==> config.mk <==
export PLATFORM = ihp-sg13g2
export DESIGN_NAME = vc_egress_sink
export DESIGN_NICKNAME = d
export VERILOG_FILES = /design/src/rtl/vc_egress_sink.sv
export SDC_FILE = /design/constraint.sdc
export NUM_CORES = 1
export LEC_CHECK = 0
export BUFFER_PORTS_ARGS = -buffer_cell sg13g2_buf_2
export CAP_MARGIN = 20
export CORE_MARGIN = 24
export CORE_UTILIZATION = 35
export CTS_CLUSTER_DIAMETER = 80
export DETAILED_ROUTE_END_ITERATION = 10
export SLEW_MARGIN = 10
export SYNTH_ARGS = -nofsm -noshare
export SYNTH_HDL_FRONTEND = slang
export SYNTH_SLANG_ARGS = --single-unit
==> constraint.sdc <==
create_clock -name clk -period 1.8 [get_ports clk]
set_clock_uncertainty 0.15 [all_clocks]
set_input_delay 0.36 -clock clk [delete_from_list [all_inputs] [get_ports clk]]
set_output_delay 0.36 -clock clk [all_outputs]
set_load 0.01 [all_outputs]
==> src/rtl/vc_egress_sink.sv <==
`default_nettype none
// +----------------------------------------------------------------------------+
// | vc_egress_sink : two-port egress sink FIFOs, pause generation, link FSM.    |
// | Define VC_SINK_WATERMARK_EN to add per-port high-water-mark outputs.        |
// | Revision: 1.0                                                               |
// +----------------------------------------------------------------------------+
module vc_egress_sink #(
  parameter int DATA_W = 6,
  parameter int DEPTH  = 8,
  parameter int AW     = 3
) (
  input  logic              clk,
  input  logic              reset_L,
  input  logic              init,
  input  logic [AW:0]       umbral_p0,
  input  logic [AW:0]       umbral_p1,
  input  logic              push_p0,
  input  logic [DATA_W-1:0] data_in_p0,
  input  logic              push_p1,
  input  logic [DATA_W-1:0] data_in_p1,
  input  logic              pop_p0,
  input  logic              pop_p1,
  output logic [DATA_W-1:0] data_out_p0,
  output logic              valid_out_p0,
  output logic [DATA_W-1:0] data_out_p1,
  output logic              valid_out_p1,
  output logic              pause_p0,
  output logic              pause_p1,
  output logic [AW:0]       count_p0,
  output logic [AW:0]       count_p1,
`ifdef VC_SINK_WATERMARK_EN
  output logic [AW:0]       hwm_p0,
  output logic [AW:0]       hwm_p1,
`endif
  output logic              active_out,
  output logic              idle_out,
  output logic              error_out
);

  typedef enum logic [2:0] {
    ST_RESET  = 3'd0,
    ST_INIT   = 3'd1,
    ST_IDLE   = 3'd2,
    ST_ACTIVE = 3'd3,
    ST_ERROR  = 3'd4
  } state_t;

  localparam logic [AW:0] FULL = (AW+1)'(DEPTH);
  localparam logic [AW:0] ONE  = (AW+1)'(1);

  state_t state_q, state_d;
  logic   active_q, idle_q, error_q;
  logic   accept;
  logic   pause_en;
  logic   err_ev;
  logic   drained;

  // Writes and reads only move while the link is up and no config window is open.
  assign accept   = ((state_q == ST_IDLE) || (state_q == ST_ACTIVE)) && !init;
  assign pause_en = (state_q != ST_RESET) && (state_q != ST_INIT);

  for (genvar p = 0; p < 2; p++) begin : g_port
    logic              push_i, pop_i;
    logic [DATA_W-1:0] din_i;
    logic [AW:0]       umbral_i;
    logic [DATA_W-1:0] mem_q [DEPTH];
    logic [AW-1:0]     wr_ptr_q, wr_ptr_d, rd_ptr_q, rd_ptr_d;
    logic [AW:0]       count_q, count_d, thr_q, thr_d;
    logic [DATA_W-1:0] dout_q, dout_d;
    logic              valid_q, valid_d;
    logic              ovf, unf, wr_en, rd_en, pause;

    assign push_i   = (p == 0) ? push_p0    : push_p1;
    assign pop_i    = (p == 0) ? pop_p0     : pop_p1;
    assign din_i    = (p == 0) ? data_in_p0 : data_in_p1;
    assign umbral_i = (p == 0) ? umbral_p0  : umbral_p1;

    always_comb begin
      ovf      = accept && push_i && !pop_i && (count_q == FULL);
      // An empty pop is a fault even with a same-cycle push: no bypass, push dropped too.
      unf      = accept && pop_i && (count_q == '0);
      wr_en    = accept && push_i && !ovf && !unf;
      rd_en    = accept && pop_i && !unf;
      wr_ptr_d = wr_ptr_q + AW'(wr_en);
      rd_ptr_d = rd_ptr_q + AW'(rd_en);
      count_d  = count_q;
      if (wr_en && !rd_en) begin
        count_d = count_q + ONE;
      end else if (rd_en && !wr_en) begin
        count_d = count_q - ONE;
      end
      if (init) begin
        wr_ptr_d = '0;
        rd_ptr_d = '0;
        count_d  = '0;
      end
      thr_d   = init ? umbral_i : thr_q;
      dout_d  = rd_en ? mem_q[rd_ptr_q] : dout_q;
      valid_d = rd_en;
    end

    always_ff @(posedge clk or negedge reset_L) begin
      if (!reset_L) begin
        wr_ptr_q <= '0;
        rd_ptr_q <= '0;
        count_q  <= '0;
        thr_q    <= '0;
        dout_q   <= '0;
        valid_q  <= 1'b0;
      end else begin
        wr_ptr_q <= wr_ptr_d;
        rd_ptr_q <= rd_ptr_d;
        count_q  <= count_d;
        thr_q    <= thr_d;
        dout_q   <= dout_d;
        valid_q  <= valid_d;
      end
    end

    always_ff @(posedge clk) begin
      if (wr_en) begin
        mem_q[wr_ptr_q] <= din_i;
      end
    end

    assign pause = pause_en && (thr_q != '0) && (count_q >= thr_q);

`ifdef VC_SINK_WATERMARK_EN
    logic [AW:0] hwm_q, hwm_d;

    always_comb begin
      hwm_d = hwm_q;
      if (init) begin
        hwm_d = '0;
      end else if (count_d > hwm_q) begin
        hwm_d = count_d;
      end
    end

    always_ff @(posedge clk or negedge reset_L) begin
      if (!reset_L) begin
        hwm_q <= '0;
      end else begin
        hwm_q <= hwm_d;
      end
    end
`endif
  end

  assign err_ev  = g_port[0].ovf || g_port[0].unf || g_port[1].ovf || g_port[1].unf;
  assign drained = (g_port[0].count_q == '0) && (g_port[1].count_q == '0) &&
                   !push_p0 && !push_p1;

  // Priority: init beats fault detection, which beats the normal transitions.
  always_comb begin
    state_d = state_q;
    case (state_q)
      ST_RESET:  state_d = ST_INIT;
      ST_INIT:   if (!init) state_d = ST_IDLE;
      ST_IDLE:   if (push_p0 || push_p1) state_d = ST_ACTIVE;
      ST_ACTIVE: if (drained) state_d = ST_IDLE;
      ST_ERROR:  state_d = ST_ERROR;
      default:   state_d = ST_RESET;
    endcase
    if (err_ev) begin
      state_d = ST_ERROR;
    end
    if (init) begin
      state_d = ST_INIT;
    end
  end

  always_ff @(posedge clk or negedge reset_L) begin
    if (!reset_L) begin
      state_q  <= ST_RESET;
      active_q <= 1'b0;
      idle_q   <= 1'b0;
      error_q  <= 1'b0;
    end else begin
      state_q  <= state_d;
      active_q <= (state_d == ST_ACTIVE);
      idle_q   <= (state_d == ST_IDLE);
      error_q  <= (state_d == ST_ERROR);
    end
  end

  assign data_out_p0  = g_port[0].dout_q;
  assign valid_out_p0 = g_port[0].valid_q;
  assign data_out_p1  = g_port[1].dout_q;
  assign valid_out_p1 = g_port[1].valid_q;
  assign pause_p0     = g_port[0].pause;
  assign pause_p1     = g_port[1].pause;
  assign count_p0     = g_port[0].count_q;
  assign count_p1     = g_port[1].count_q;
`ifdef VC_SINK_WATERMARK_EN
  assign hwm_p0       = g_port[0].hwm_q;
  assign hwm_p1       = g_port[1].hwm_q;
`endif
  assign active_out   = active_q;
  assign idle_out     = idle_q;
  assign error_out    = error_q;

endmodule
`default_nettype wire
==> results.md, run 1 <==
Synthesis:
- The number of synthesized register bits is 143.
- The dominant register cell in the synthesized netlist is sg13g2_dfrbpq_1.
- Summed over its instances, the top area cell type makes up 55.4% of the synthesized netlist area.
- The largest area contributor in the netlist is sg13g2_dfrbpq_1.
- A synthesized cell averages 22.2 um^2.
- Summing every instance area after synthesis gives 12,600 um^2.
- The number of distinct library cells after synthesis is 35.
- Of the synthesized area, sequential elements account for 55.4%.
- In the post-synthesis netlist, the biggest area contributors are sg13g2_dfrbpq_1 55%, sg13g2_mux2_1 15%, sg13g2_mux4_1 7.2%, sg13g2_a21oi_1 2.7%, sg13g2_nor2_1 2.3%.
- The Yosys warning count is 1.
- The instance count of the mapped netlist is 570.

Global route:
- Global routing consumed, over all layers together, 5.18% of the routing resources.
- The total congestion overflow is 0.
- The number of antenna violations at the first check in global routing is 0.
- The via count of the first global-routing pass is 4,943.
- Entering global routing, the biggest net connects 17 pins.
- The first-pass GRT wire length is 34,000 um.

Timing:
- The number of max-fanout violations in the final report is 1.
- The least setup slack across all paths after layout is 0.0917 ns.
- The worst slack on hold paths is 0.0307 ns.
- After layout, the worst path uses 94.9% of the clock period.
- The maximum achievable frequency is 585 MHz.
- The number of pins exceeding their max-slew limit in the final report is 0.
- The final setup TNS is 0 ns.
- In this run the tightest slew margin relative to its limit is 86.8%.
- Setup violations remaining at the end of the flow were counted as 0.
- Setup repair after global routing left no endpoint under its margin.
- For the pin with the worst max-slew slack, the measured transition is 0.332 ns.
- The shortest period the worst path allows is 1.71 ns.
- The final hold violation count is 0.

Die:
- The effective utilization at floorplan is 35.9%.
- The die outline height is 238 um.
- The die is 238 um wide.
- The inserted tap cell count is 0.
- The number of top-level pins is 54.
- The number of core rows is 49.
- After floorplanning, the core was sized to cover 35,200 um^2.
- The floorplan die area is 56,700 um^2.

CTS:
- CTS placed an instance of sg13g2_buf_8 at the clock tree root.
- Clock-pin slew was measured on the worst setup and hold paths at 0.03 ns.
- The TritonCTS clock tree is built.
- The number of buffers inserted during clock tree synthesis is 49.
- Clock latency on the worst-skew pair, taken at its later pin, is 0.37 ns.
- The number of setup buffers added after CTS is 0.
- CTS built an H-tree with a depth of 5.
- The CTS sink count is 143.
- Counting along the longest clock path gives a buffer depth of 3.

Pwr:
- The areal power density over the cells is 625 nW/um^2.
- For this design the static power due to leakage is 1.35 uW.
- The peak supply drop is 10.5 mV.

Route:
- The average wire per standard cell is 28.3 um.
- The detail route stage leaves a number of antenna-violating nets equal to 0.
- For this run, the detailed router's first-pass iteration total came to 4.
- Wires add up to 21,900 um.
- The first routing iteration left 150 violations.
- The detailed-route DRC error count is 0.
- The count of vias placed by the detailed router is 4,520.
- The mean number of vias per cell is 5.84.

Critical path:
- The launch instance of the worst register-to-register path is count_p1[0]$_DFFE_PN0P_.
- The nature of the critical path startpoint is a flip-flop.
- The critical path is of the flip-flop to output port type.
- For this run, the slowest stage of the critical path takes 0.21 ns.
- The setup slack of the worst register-to-register path is 0.27 ns.
- The critical path arrival is 1.20 ns.
- The endpoint kind of the worst setup timing path is an output port.
- The maximum net fanout on the critical path is 8.
- The largest individual stage delay along the critical path comes from the cell sg13g2_dfrbpq_2.
- The logic depth of the worst register-to-register path is 5.
- Walking the worst path, the cells encountered are buf_2 -> nand2b_1 -> o21ai_1 -> o21ai_1 -> a22oi_1 -> nor2_1 -> buf_2.
- In this run the critical register-to-register path is captured at g_port[1].mem_q[6][5]$_DFFE_PP_.
- The critical path data required time is 1.29 ns.

Status:
- The checks that failed: fanout limit.
- The flow ran to the end, but the final reports show violations.

Min path:
- The number of instances on the worst hold path is 2.
- The startpoint identified for the worst hold timing path is umbral_p0[3].
- The worst hold path terminates at g_port[0].thr_q[3]$_DFFE_PN0P_.
- The path class of the tightest hold or removal check is input pin to flip-flop.

Layout:
- The area growth from synthesis to layout is 20.7%.
- The footprint of the flip-flops and latches is 7010 um^2.
- In the final design database the tool counted 788 nets.
- Counting the fill cells in the layout gives 2,049.
- The multi-input combinational cell area is 4990 um^2.
- The number of antenna diodes in the final layout is 0.
- The proportion of layout cells with a drive suffix above 1 is 16.7%.

Placed design:
- The routability congestion estimate from global placement is 0.512.
- Timing analysis after detailed placement gives a worst setup slack of 0.113 ns.
- The placed wire-length estimate after detailed placement is 15,800 um.
- During placement, the flow inserted port buffers numbering 53.

Job:
- The count of maximum capacitance violations is 0.
## registers in the layout, indices dropped and copies added (netlist names)
name             cells
state_q              2
active_out           1
g_port.thr_q         8
idle_out             1
error_out            1
count_p1             4
g_port.mem_q        96
g_port.wr_ptr_q      6
count_p0             4
valid_out_p1         1
data_out_p0          6
valid_out_p0         1
g_port.rd_ptr_q      6
data_out_p1          6
## cells in the final DEF, fill, tap and decap left out, types with 3 or more instances in the layout
cell type	instances
sg13g2_dfrbpq_1	141
sg13g2_mux2_1	107
sg13g2_tiehi	96
sg13g2_buf_2	69
sg13g2_nor2_1	40
sg13g2_a21oi_1	37
sg13g2_buf_8	34
sg13g2_buf_1	29
sg13g2_inv_1	28
sg13g2_nor2b_1	28
sg13g2_mux4_1	24
sg13g2_o21ai_1	23
sg13g2_buf_16	16
sg13g2_nand2b_1	12
sg13g2_and2_1	11
sg13g2_nor3_1	10
sg13g2_nand2_1	10
sg13g2_nand3_1	8
sg13g2_a22oi_1	7
sg13g2_nand3b_1	5
sg13g2_xor2_1	4
sg13g2_xnor2_1	4
sg13g2_and3_1	3
sg13g2_nor4_1	3
sg13g2_nand4_1	3
sg13g2_or3_1	3
## synthesized netlist by cell type (all sizes together), types with 10 or more instances
| master | instances |
|---|---|
| nor2b | 28 |
| nor3 | 12 |
| mux2 | 107 |
| mux4 | 24 |
| buf | 57 |
| nor2 | 42 |
| o21ai | 23 |
| inv | 13 |
| nand2b | 12 |
| nand2 | 10 |
| a21oi | 37 |
| dfrbpq | 143 |
| and2 | 11 |
## where the power goes
group / internal [uW] / switching (uW)
clock network: 2660 / 1160
registers: 4750 / 131
logic: 448 / 390
total: 7860 / 1680
## cell type report
| type | count | share of cell area, % |
|---|---|---|
| Clock buffer | 49 | 9.86 |
| Clock inverter | 15 | 0.535 |
| Inverter | 13 | 0.464 |
| Multi-Input combinational cell | 356 | 32.7 |
| Sequential cell | 143 | 45.9 |
| Tie cell | 96 | 4.57 |
| Timing Repair Buffer | 102 | 5.94 |
## per-layer routing
layer	global-route usage, %	share of wire [%]	wire [um]
Metal2	11.9	51	11200
Metal3	9.08	49	10600
Metal4	0	0.52	113
Metal5	0	0	0
## critical path, delay by kind of cell (launching register included)
family          cells  cell delay, ns
compound gates      3            0.28
flops               1            0.21
buf+inv             2            0.20
simple gates        2            0.14
## how the worst max path moves through the flow
stage                                 start                         endpoint  slack (ns)
finish              count_p0[0]$_DFFE_PN0P_                         pause_p0        0.09
global route        count_p0[2]$_DFFE_PN0P_                         pause_p0        0.02
CTS                 count_p0[0]$_DFFE_PN0P_                         pause_p0       0.003
detailed placement                     init  g_port[0].mem_q[4][4]$_DFFE_PP_        0.11
global placement                       init  g_port[0].mem_q[4][1]$_DFFE_PP_        0.13
floorplan                              init  g_port[1].mem_q[6][0]$_DFFE_PP_        0.23
## cells by family (layout without fill, tap and decap cells)
logic type | count (synthesis) | in the layout | share of synthesized area (%)
and+or+nand+nor | 147 | 147 | 10.7
xor gates and xnor gates | 8 | 8 | 0.918
muxes | 131 | 131 | 22.6
AOI/OAI and AO/OA | 70 | 70 | 5.23
buffers and inverters | 70 | 179 | 5.14
other | 1 | 96 | 0.0574
DFF | 143 | 143 | 55.4
## metrics by stage
stage	std cells	power [uW]	instance area [um^2]	util, %
floorplan	665	5450	13300	-
global placement	708	5740	13600	38.7
detailed placement	708	5760	13600	38.7
CTS	774	9600	15200	43.3
global route	774	9860	15300	43.3
finish	774	9540	15300	43.3
## what timing repair did
item,CTS,global route
endpoints found under the hold margin,2,0
resized for setup,0,4
endpoints found under the setup margin,0,2
hold buffers,2,0
Note: power is estimated with default switching activity, not from simulation.
==> inputs of run 2 (changes only) <==
CTS_BUF_LIST = sg13g2_buf_2   (was not set)
==> results.md, run 2 (same netlist as run 1, synthesis figures left out) <==
Status:
- The run finished, with violations left.
- The final reports fail on fanout limit.

Pwr:
- The switching share of total power is 18.9% (+1.2 points).
- The share of total power in the clock network was 19.4% (-21 points).
- The internal power contribution is 5750 uW (-27%).
- The switching component of the power is 1340 uW (-21%).
- The portion of total power attributed to sequential cells was 68.4% (+17 points).
- The peak supply drop is 6.10 mV (-42%).
- The combinational group share of total power came to 12.2% (+3.4 points).
- The leakage power total is 1.36 uW (+0.58%).
- The areal power density over the cells is 487 nW/um^2 (-22%).

Layout:
- Leaving out fill and tap cells, the most frequent cell in the layout is sg13g2_dfrbpq_1.
- The largest registers in the layout are g_port.mem_q: 96 flops, g_port.thr_q: 8 flops.
- The area growth from synthesis to layout is 15.0%.
- The number of flip-flops in the largest register was 96 (unchanged).
- The final core utilization is 41.3% (-2.0 points).
- The final instance area is 14,500 um^2 (-4.7%).
- The count of inserted antenna diode cells was 0 (unchanged).
- The proportion of layout cells with a drive suffix above 1 is 17.1% (+0.44 points).
- In the layout the commonest cells are 136 x sg13g2_dfrbpq_1, 117 x sg13g2_buf_2, 107 x sg13g2_mux2_1.
- The register with the most flip-flops is g_port.mem_q.
- The final net count is 809 (+2.7%).

Global route:
- The via count of the first global-routing pass is 4,956 (+0.26%).
- The largest net degree at the start of global routing is 17 (unchanged).
- The total congestion overflow is 0 (unchanged).
- The overall fraction of global-route tracks in use is 5.13% (-0.045 points).
- The first-pass GRT wire length was 33,900 um (-0.23%).
- The number of antenna violations at the first check in global routing is 0 (unchanged).

Critical path:
- The kind of cell adding the most delay to the critical path is simple AND/OR/NAND/NOR gates.
- The highest cell delay on the worst timing path is 0.20 ns (about the same).
- The endpoint kind of the worst setup timing path is an output port.
- The critical path arrival was 1.18 ns (-0.02 ns).
- The maximum net fanout on the critical path is 4 (-4).
- The critical path data required time is 1.29 ns (about the same).
- Traced cell by cell, the critical path runs through nor2b_2 -> o21ai_1 -> o21ai_1 -> a22oi_1 -> nor3_2 -> buf_2.
- STA classifies the critical path startpoint as a flip-flop.
- Among all stages on the critical path, the largest delay is contributed by sg13g2_dfrbpq_2.
- The most numerous cell on the critical path is sg13g2_o21ai_1.
- The number of buffers and inverters on the critical path is 1 (-1).
- By startpoint and endpoint, the worst setup path is classified as flip-flop to output port.

Placed design:
- The placed wire-length estimate after detailed placement is 15,800 um (unchanged).
- The count of buffers from port buffering was 53 (unchanged).
- The routability congestion estimate from global placement is 0.512 (unchanged).
- The placed instance area is 13,600 um^2 (unchanged).

Timing:
- The max-slew headroom at the worst pin is 86.2% (-0.59 points).
- The final hold violation count was 0 (unchanged).
- Setup repair after global routing could not meet its margin everywhere.
- The period utilization is 93.7% (-1.3 points).
- The transition time at the pin with the least slew margin is 0.347 ns (+0.0148 ns).
- The setup violation total in the final timing report was 0 (unchanged).
- The maximum achievable frequency is 593 MHz (+1.3%).
- The number of max-fanout violations in the final report came to 1 (unchanged).
- The final setup TNS is 0 ns (unchanged).
- The number of pins exceeding their max-slew limit in the final report is 0 (unchanged).
- The shortest period the worst path allows is 1.69 ns (-0.0225 ns).

Die:
- The number of top-level pins is 54 (unchanged).
- The effective utilization at floorplan was 35.9% (unchanged).
- The inserted tap cell count is 0 (unchanged).
- The die width was 238 um (unchanged).
- The floorplan die area was 56,700 um^2 (unchanged).
- The die outline height is 238 um (unchanged).
- The core box area was 35,200 um^2 (unchanged).
- The number of core rows is 49 (unchanged).

CTS:
- The CTS sink count is 143 (unchanged).
- The number of buffers on the longest clock path was 3 (unchanged).
- The clock slew seen by the registers of the worst setup and hold paths is 0.06 ns (+0.03 ns).
- The clock root buffer is sg13g2_buf_2.
- The number of buffers inserted during clock tree synthesis is 49 (unchanged).
- The clock latency reported for the late side of the worst-skew pair was 0.44 ns (+0.07 ns).
- The maximum level of the CTS H-tree is 5 (unchanged).
- The TritonCTS clock tree is built.

Route:
- The count of vias placed by the detailed router is 4,575 (+1.2%).
- The routed length on Metal4 is 184 um (+63%).
- The first-pass iteration count of the detailed router is 4 (unchanged).
- The remaining antenna violation count after routing came to 0 (unchanged).
- The initial detailed-routing violation count came to 154 (+2.7%).
- The mean number of vias per cell came to 5.75 (-1.5%).
- The Metal3 routed wirelength is 10,700 um (+0.12%).
- The total routed wire length on the Metal2 layer is 11,200 um (+0.34%).
- The average wire per standard cell is 27.7 um (-2.1%).
- The total wire length after detailed routing came to 22,100 um (+0.56%).
- The detailed-route DRC error count is 0 (unchanged).

Job:
- The count of maximum capacitance violations came to 0 (unchanged).

Min path:
- The tightest min-delay check is of the input pin to flip-flop type.
[run 2: cell count changes in the layout (fill, tap and decap cells not counted), sizes merged]
cell,change
dlygate4sd3,+19
buf,+2
[run 2: final cells by class]
| class | count | area [um^2] |
|---|---|---|
| fillers | 2140 | 20700 |
| repair buffers | 123 | 1230 |
| tie cells | 96 | 697 |
| clock inverters | 15 | 81.6 |
| clock buffers | 49 | 445 |
| inverters | 13 | 72.6 |
| flip-flops and latches | 143 | 7020 |
| multi-input cells | 356 | 5000 |
[run 2: final timing paths]
kind	slack (ns)	from	to	depth (start not counted)
min in group asynchronous	0.37	reset_L	count_p0[1]$_DFFE_PN0P_	2
max in group asynchronous	0.68	reset_L	data_out_p0[5]$_DFFE_PN0P_	4
hold reg to reg	0.16	data_out_p0[0]$_DFFE_PN0P_	data_out_p0[0]$_DFFE_PN0P_	2
setup / recovery	0.11	count_p1[1]$_DFFE_PN0P_	pause_p1	6
hold / removal	0.09	init	state_q[1]$_DFF_PN0_	3
setup reg to reg	0.21	count_p1[1]$_DFFE_PN0P_	g_port[1].mem_q[0][1]$_DFFE_PP_	6
[run 2: through the flow]
step	std cells	total power, uW	worst slack, ns	hold WS [ns]
3_5_place_dp	708	5760	0.113	0.143
3_3_place_gp	708	5740	0.128	0.143
6_report	795	7080	0.114	0.0858
2_1_floorplan	665	5450	0.233	0.144
5_1_grt	795	7370	-0.0394	0.0448
4_1_cts	783	7110	0.000974	0.00213
[run 2: worst register-to-register path, delay by kind of cell (launching register included)]
kind,cells,stage delay [ns]
AND/OR/NAND/NOR,4,0.84
multiplexers,1,0.19
flip-flops,1,0.20
buffers and inverters,1,0.08
[run 2: power by group through the flow]
stage / clock [uW] / combinational (uW) / sequential [uW]
after CTS: 1400 / 866 / 4840
after global placement: 0 / 832 / 4910
after floorplan: 0 / 556 / 4900
after global routing: 1550 / 964 / 4860
after detailed placement: 0 / 842 / 4920
final: 1370 / 868 / 4840
[run 2: per-layer routing]
| layer | track usage (%) | vias up | share of wire, % |
|---|---|---|---|
| Metal5 | 0 | - | 0 |
| Metal1 | - | 2470 | - |
| Metal4 | 0 | 0 | 0.83 |
| Metal3 | 9.01 | 31 | 48 |
| Metal2 | 11.8 | 2074 | 51 |
[run 2: repair_timing]
action / CTS / global route
pin swaps: 0 / 3
setup buffers: 0 / 3
cloned: 0 / 0
endpoints found under the setup margin: 2 / 2
gates resized for setup: 4 / 8
endpoints found under the hold margin: 16 / 78
hold buffers: 11 / 10
==> inputs of run 3 (changes only) <==
CORE_UTILIZATION = 55   (was 35)
PLACE_DENSITY = 0.77   (was not set)
==> results.md, run 3 (same netlist as run 1, synthesis figures left out) <==
Global route:
- The largest net degree at the start of global routing came to 17 (unchanged).
- The total congestion overflow was 0 (unchanged).
- The overall fraction of global-route tracks in use is 7.32% (+2.2 points).
- The via count of the first global-routing pass came to 5,106 (+3.0%).
- The number of antenna violations at the first check in global routing came to 0 (unchanged).
- The first-pass GRT wire length is 33,600 um (-0.87%).

Status:
- The final reports fail on fanout limit.
- The flow ran to the end, but the final reports show violations.

Critical path:
- The setup slack of the worst register-to-register path is 0.20 ns (about the same).
- Traced cell by cell, the critical path runs through buf_4 -> nor2b_1 -> o21ai_1 -> o21ai_1 -> a22oi_1 -> nor2_1 -> buf_2.
- The launch instance of the worst register-to-register path is state_q[1]$_DFF_PN0_.
- The critical path data required time came to 1.29 ns (about the same).
- The highest-delay cell along the critical path is sg13g2_dfrbpq_2.
- The cell that appears most often on the critical path is sg13g2_o21ai_1.
- The terminus of the critical flop-to-flop path is g_port[1].mem_q[7][5]$_DFFE_PP_.
- The kind of cell adding the most delay to the critical path is buffers and inverters.
- STA classifies the critical path startpoint as a flip-flop.
- The number of buffers and inverters on the critical path was 2 (+1).
- The critical path arrival is 1.22 ns (+0.04 ns).
- The maximum net fanout on the critical path is 8 (+4).
- The logic depth of the worst register-to-register path is 5 (-1).
- The worst setup path category is flip-flop to output port.
- The highest cell delay on the worst timing path is 0.21 ns (about the same).
- The endpoint kind of the worst setup timing path is an output port.

Layout:
- In the layout the commonest cells are 135 x sg13g2_dfrbpq_1, 110 x sg13g2_buf_2, 107 x sg13g2_mux2_1.
- More flip-flops sit in one register than any other, and that register is g_port.mem_q.
- The filler cell count was 1,014 (-53%).
- The area growth from synthesis to layout is 15.5%.
- The count of inserted antenna diode cells is 0 (unchanged).
- The number of flip-flops in the largest register was 96 (unchanged).
- The final core utilization is 65.5% (+24 points).
- The final net count was 813 (+0.49%).
- The largest registers in the layout are g_port.mem_q: 96 flops, g_port.thr_q: 8 flops.
- Leaving out fill and tap cells, the most frequent cell in the layout is sg13g2_dfrbpq_1.
- The proportion of layout cells with a drive suffix above 1 came to 16.6% (-0.46 points).

CTS:
- The number of buffers on the longest clock path is 3 (unchanged).
- The maximum level of the CTS H-tree was 5 (unchanged).
- The number of buffers inserted during clock tree synthesis is 49 (unchanged).
- The clock latency reported for the late side of the worst-skew pair is 0.43 ns (about the same).
- The TritonCTS clock tree is built.
- The CTS sink count was 143 (unchanged).
- The clock slew seen by the registers of the worst setup and hold paths is 0.06 ns (about the same).
- The tree is rooted in a sg13g2_buf_2.

Min path:
- The number of instances on the worst hold path is 4 (+1).
- The path class of the tightest hold or removal check is input pin to flip-flop.
- In this run the most critical hold path is launched from pop_p1.
- The hold path endpoint is g_port[1].rd_ptr_q[0]$_DFF_PN0_.

Timing:
- Setup repair after global routing could not meet its margin everywhere.
- The final hold violation count is 0 (unchanged).
- The transition time at the pin with the least slew margin is 0.367 ns (+0.0198 ns).
- The setup violation total in the final timing report came to 0 (unchanged).
- The period utilization was 96.0% (+2.3 points).
- The shortest period the worst path allows is 1.73 ns (+0.0418 ns).
- The max-slew headroom at the worst pin is 85.4% (-0.79 points).
- The number of max-fanout violations in the final report is 1 (unchanged).
- The maximum achievable frequency is 579 MHz (-2.4%).
- The number of pins exceeding their max-slew limit in the final report is 0 (unchanged).

Placed design:
- The placed wire-length estimate after detailed placement was 15,500 um (-2.0%).
- The count of buffers from port buffering was 53 (unchanged).
- The routability congestion estimate from global placement is 0.508 (-0.70%).

Route:
- The total wire length after detailed routing is 21,200 um (-3.7%).
- The detailed-route DRC error count is 0 (unchanged).
- The Metal3 routed wirelength was 8700 um (-18%).
- The total routed wire length on the Metal2 layer is 11,800 um (+5.1%).
- The initial detailed-routing violation count is 278 (+81%).
- The top layer reached by signal wires is Metal5.
- The mean number of vias per cell is 6.00 (+4.3%).
- The first-pass iteration count of the detailed router was 4 (unchanged).
- The routed length on Metal4 was 730 um (+300%).
- The count of vias placed by the detailed router is 4,796 (+4.8%).
- The remaining antenna violation count after routing is 0 (unchanged).
- The average wire per standard cell was 26.6 um (-4.2%).

Die:
- The die width is 200 um (-16%).
- The core box area is 22,300 um^2 (-37%).
- The die outline height was 200 um (-16%).
- The number of top-level pins was 54 (unchanged).
- The floorplan die area is 39,900 um^2 (-30%).
- The number of core rows is 39 (-20%).
- The inserted tap cell count is 0 (unchanged).
- The effective utilization at floorplan is 56.7% (+21 points).

Job:
- The count of maximum capacitance violations is 0 (unchanged).

Pwr:
- The total chip power was 7040 uW (-0.60%).
- The peak supply drop is 6.73 mV (+10%).
- The leakage power total came to 0.571 uW (-58%).
- The areal power density over the cells was 482 nW/um^2 (-0.98%).
[run 3: where the power goes]
part / internal, uW / switching [uW]
Clock: 560 / 773
Combinational: 475 / 385
Sequential: 4720 / 130
[run 3: worst min-delay path, stage by stage]
cell and delay (ns):
sg13g2_buf_2 0.09, sg13g2_and4_1 0.14, sg13g2_xnor2_1 0.09, sg13g2_nor2_1 0.03
[run 3: repair_timing]
item / 4_1_cts / 5_1_grt
endpoints found under the setup margin: 2 / 2
setup buffers: 1 / 7
pin swaps: 0 / 4
hold buffers: 10 / 12
resized for setup: 7 / 13
endpoints found under the hold margin: 13 / 84
[run 3: area by class of cell]
class                      instances  area (um^2)  area share, %
clock buffer                      49          445           3.04
tie                               96          697           4.77
multi-input combinational        356         5000           34.3
timing repair buffer             127         1280           8.76
inverter                          13         78.0          0.534
clock inverter                    15         81.6          0.559
sequential                       143         7020           48.1
[run 3: how the worst max path moves through the flow]
| stage | cells after the start | slack (ns) | endpoint | start |
|---|---|---|---|---|
| global placement | 6 | 0.11 | g_port[1].mem_q[7][0]$_DFFE_PP_ | init |
| finish | 7 | 0.07 | pause_p0 | count_p0[1]$_DFFE_PN0P_ |
| CTS | 6 | 0.01 | pause_p0 | count_p0[3]$_DFFE_PN0P_ |
| floorplan | 8 | 0.23 | g_port[1].mem_q[6][0]$_DFFE_PP_ | init |
| global route | 6 | -0.09 | pause_p0 | count_p0[3]$_DFFE_PN0P_ |
| detailed placement | 6 | 0.04 | g_port[1].mem_q[7][5]$_DFFE_PP_ | init |
[run 3: metrics by stage]
| step | TNS (ns) | hold slack [ns] | std cells | area (um^2) | setup slack [ns] |
|---|---|---|---|---|---|
| after floorplan | 0 | 0.144 | 665 | 13300 | 0.233 |
| after global placement | 0 | 0.143 | 706 | 13600 | 0.107 |
| after global routing | -0.0935 | 0.108 | 799 | 14600 | -0.0865 |
| after CTS | 0 | 0.00103 | 781 | 14300 | 0.0140 |
| after detailed placement | 0 | 0.145 | 706 | 13600 | 0.0380 |
| final | 0 | 0.153 | 799 | 14600 | 0.0724 |
[run 3: layer usage]
layer,up-vias,GRT usage (%)
Metal1,2483,-
Metal2,2180,19.2
Metal3,131,10.9
Metal4,2,0.124
Metal5,-,0
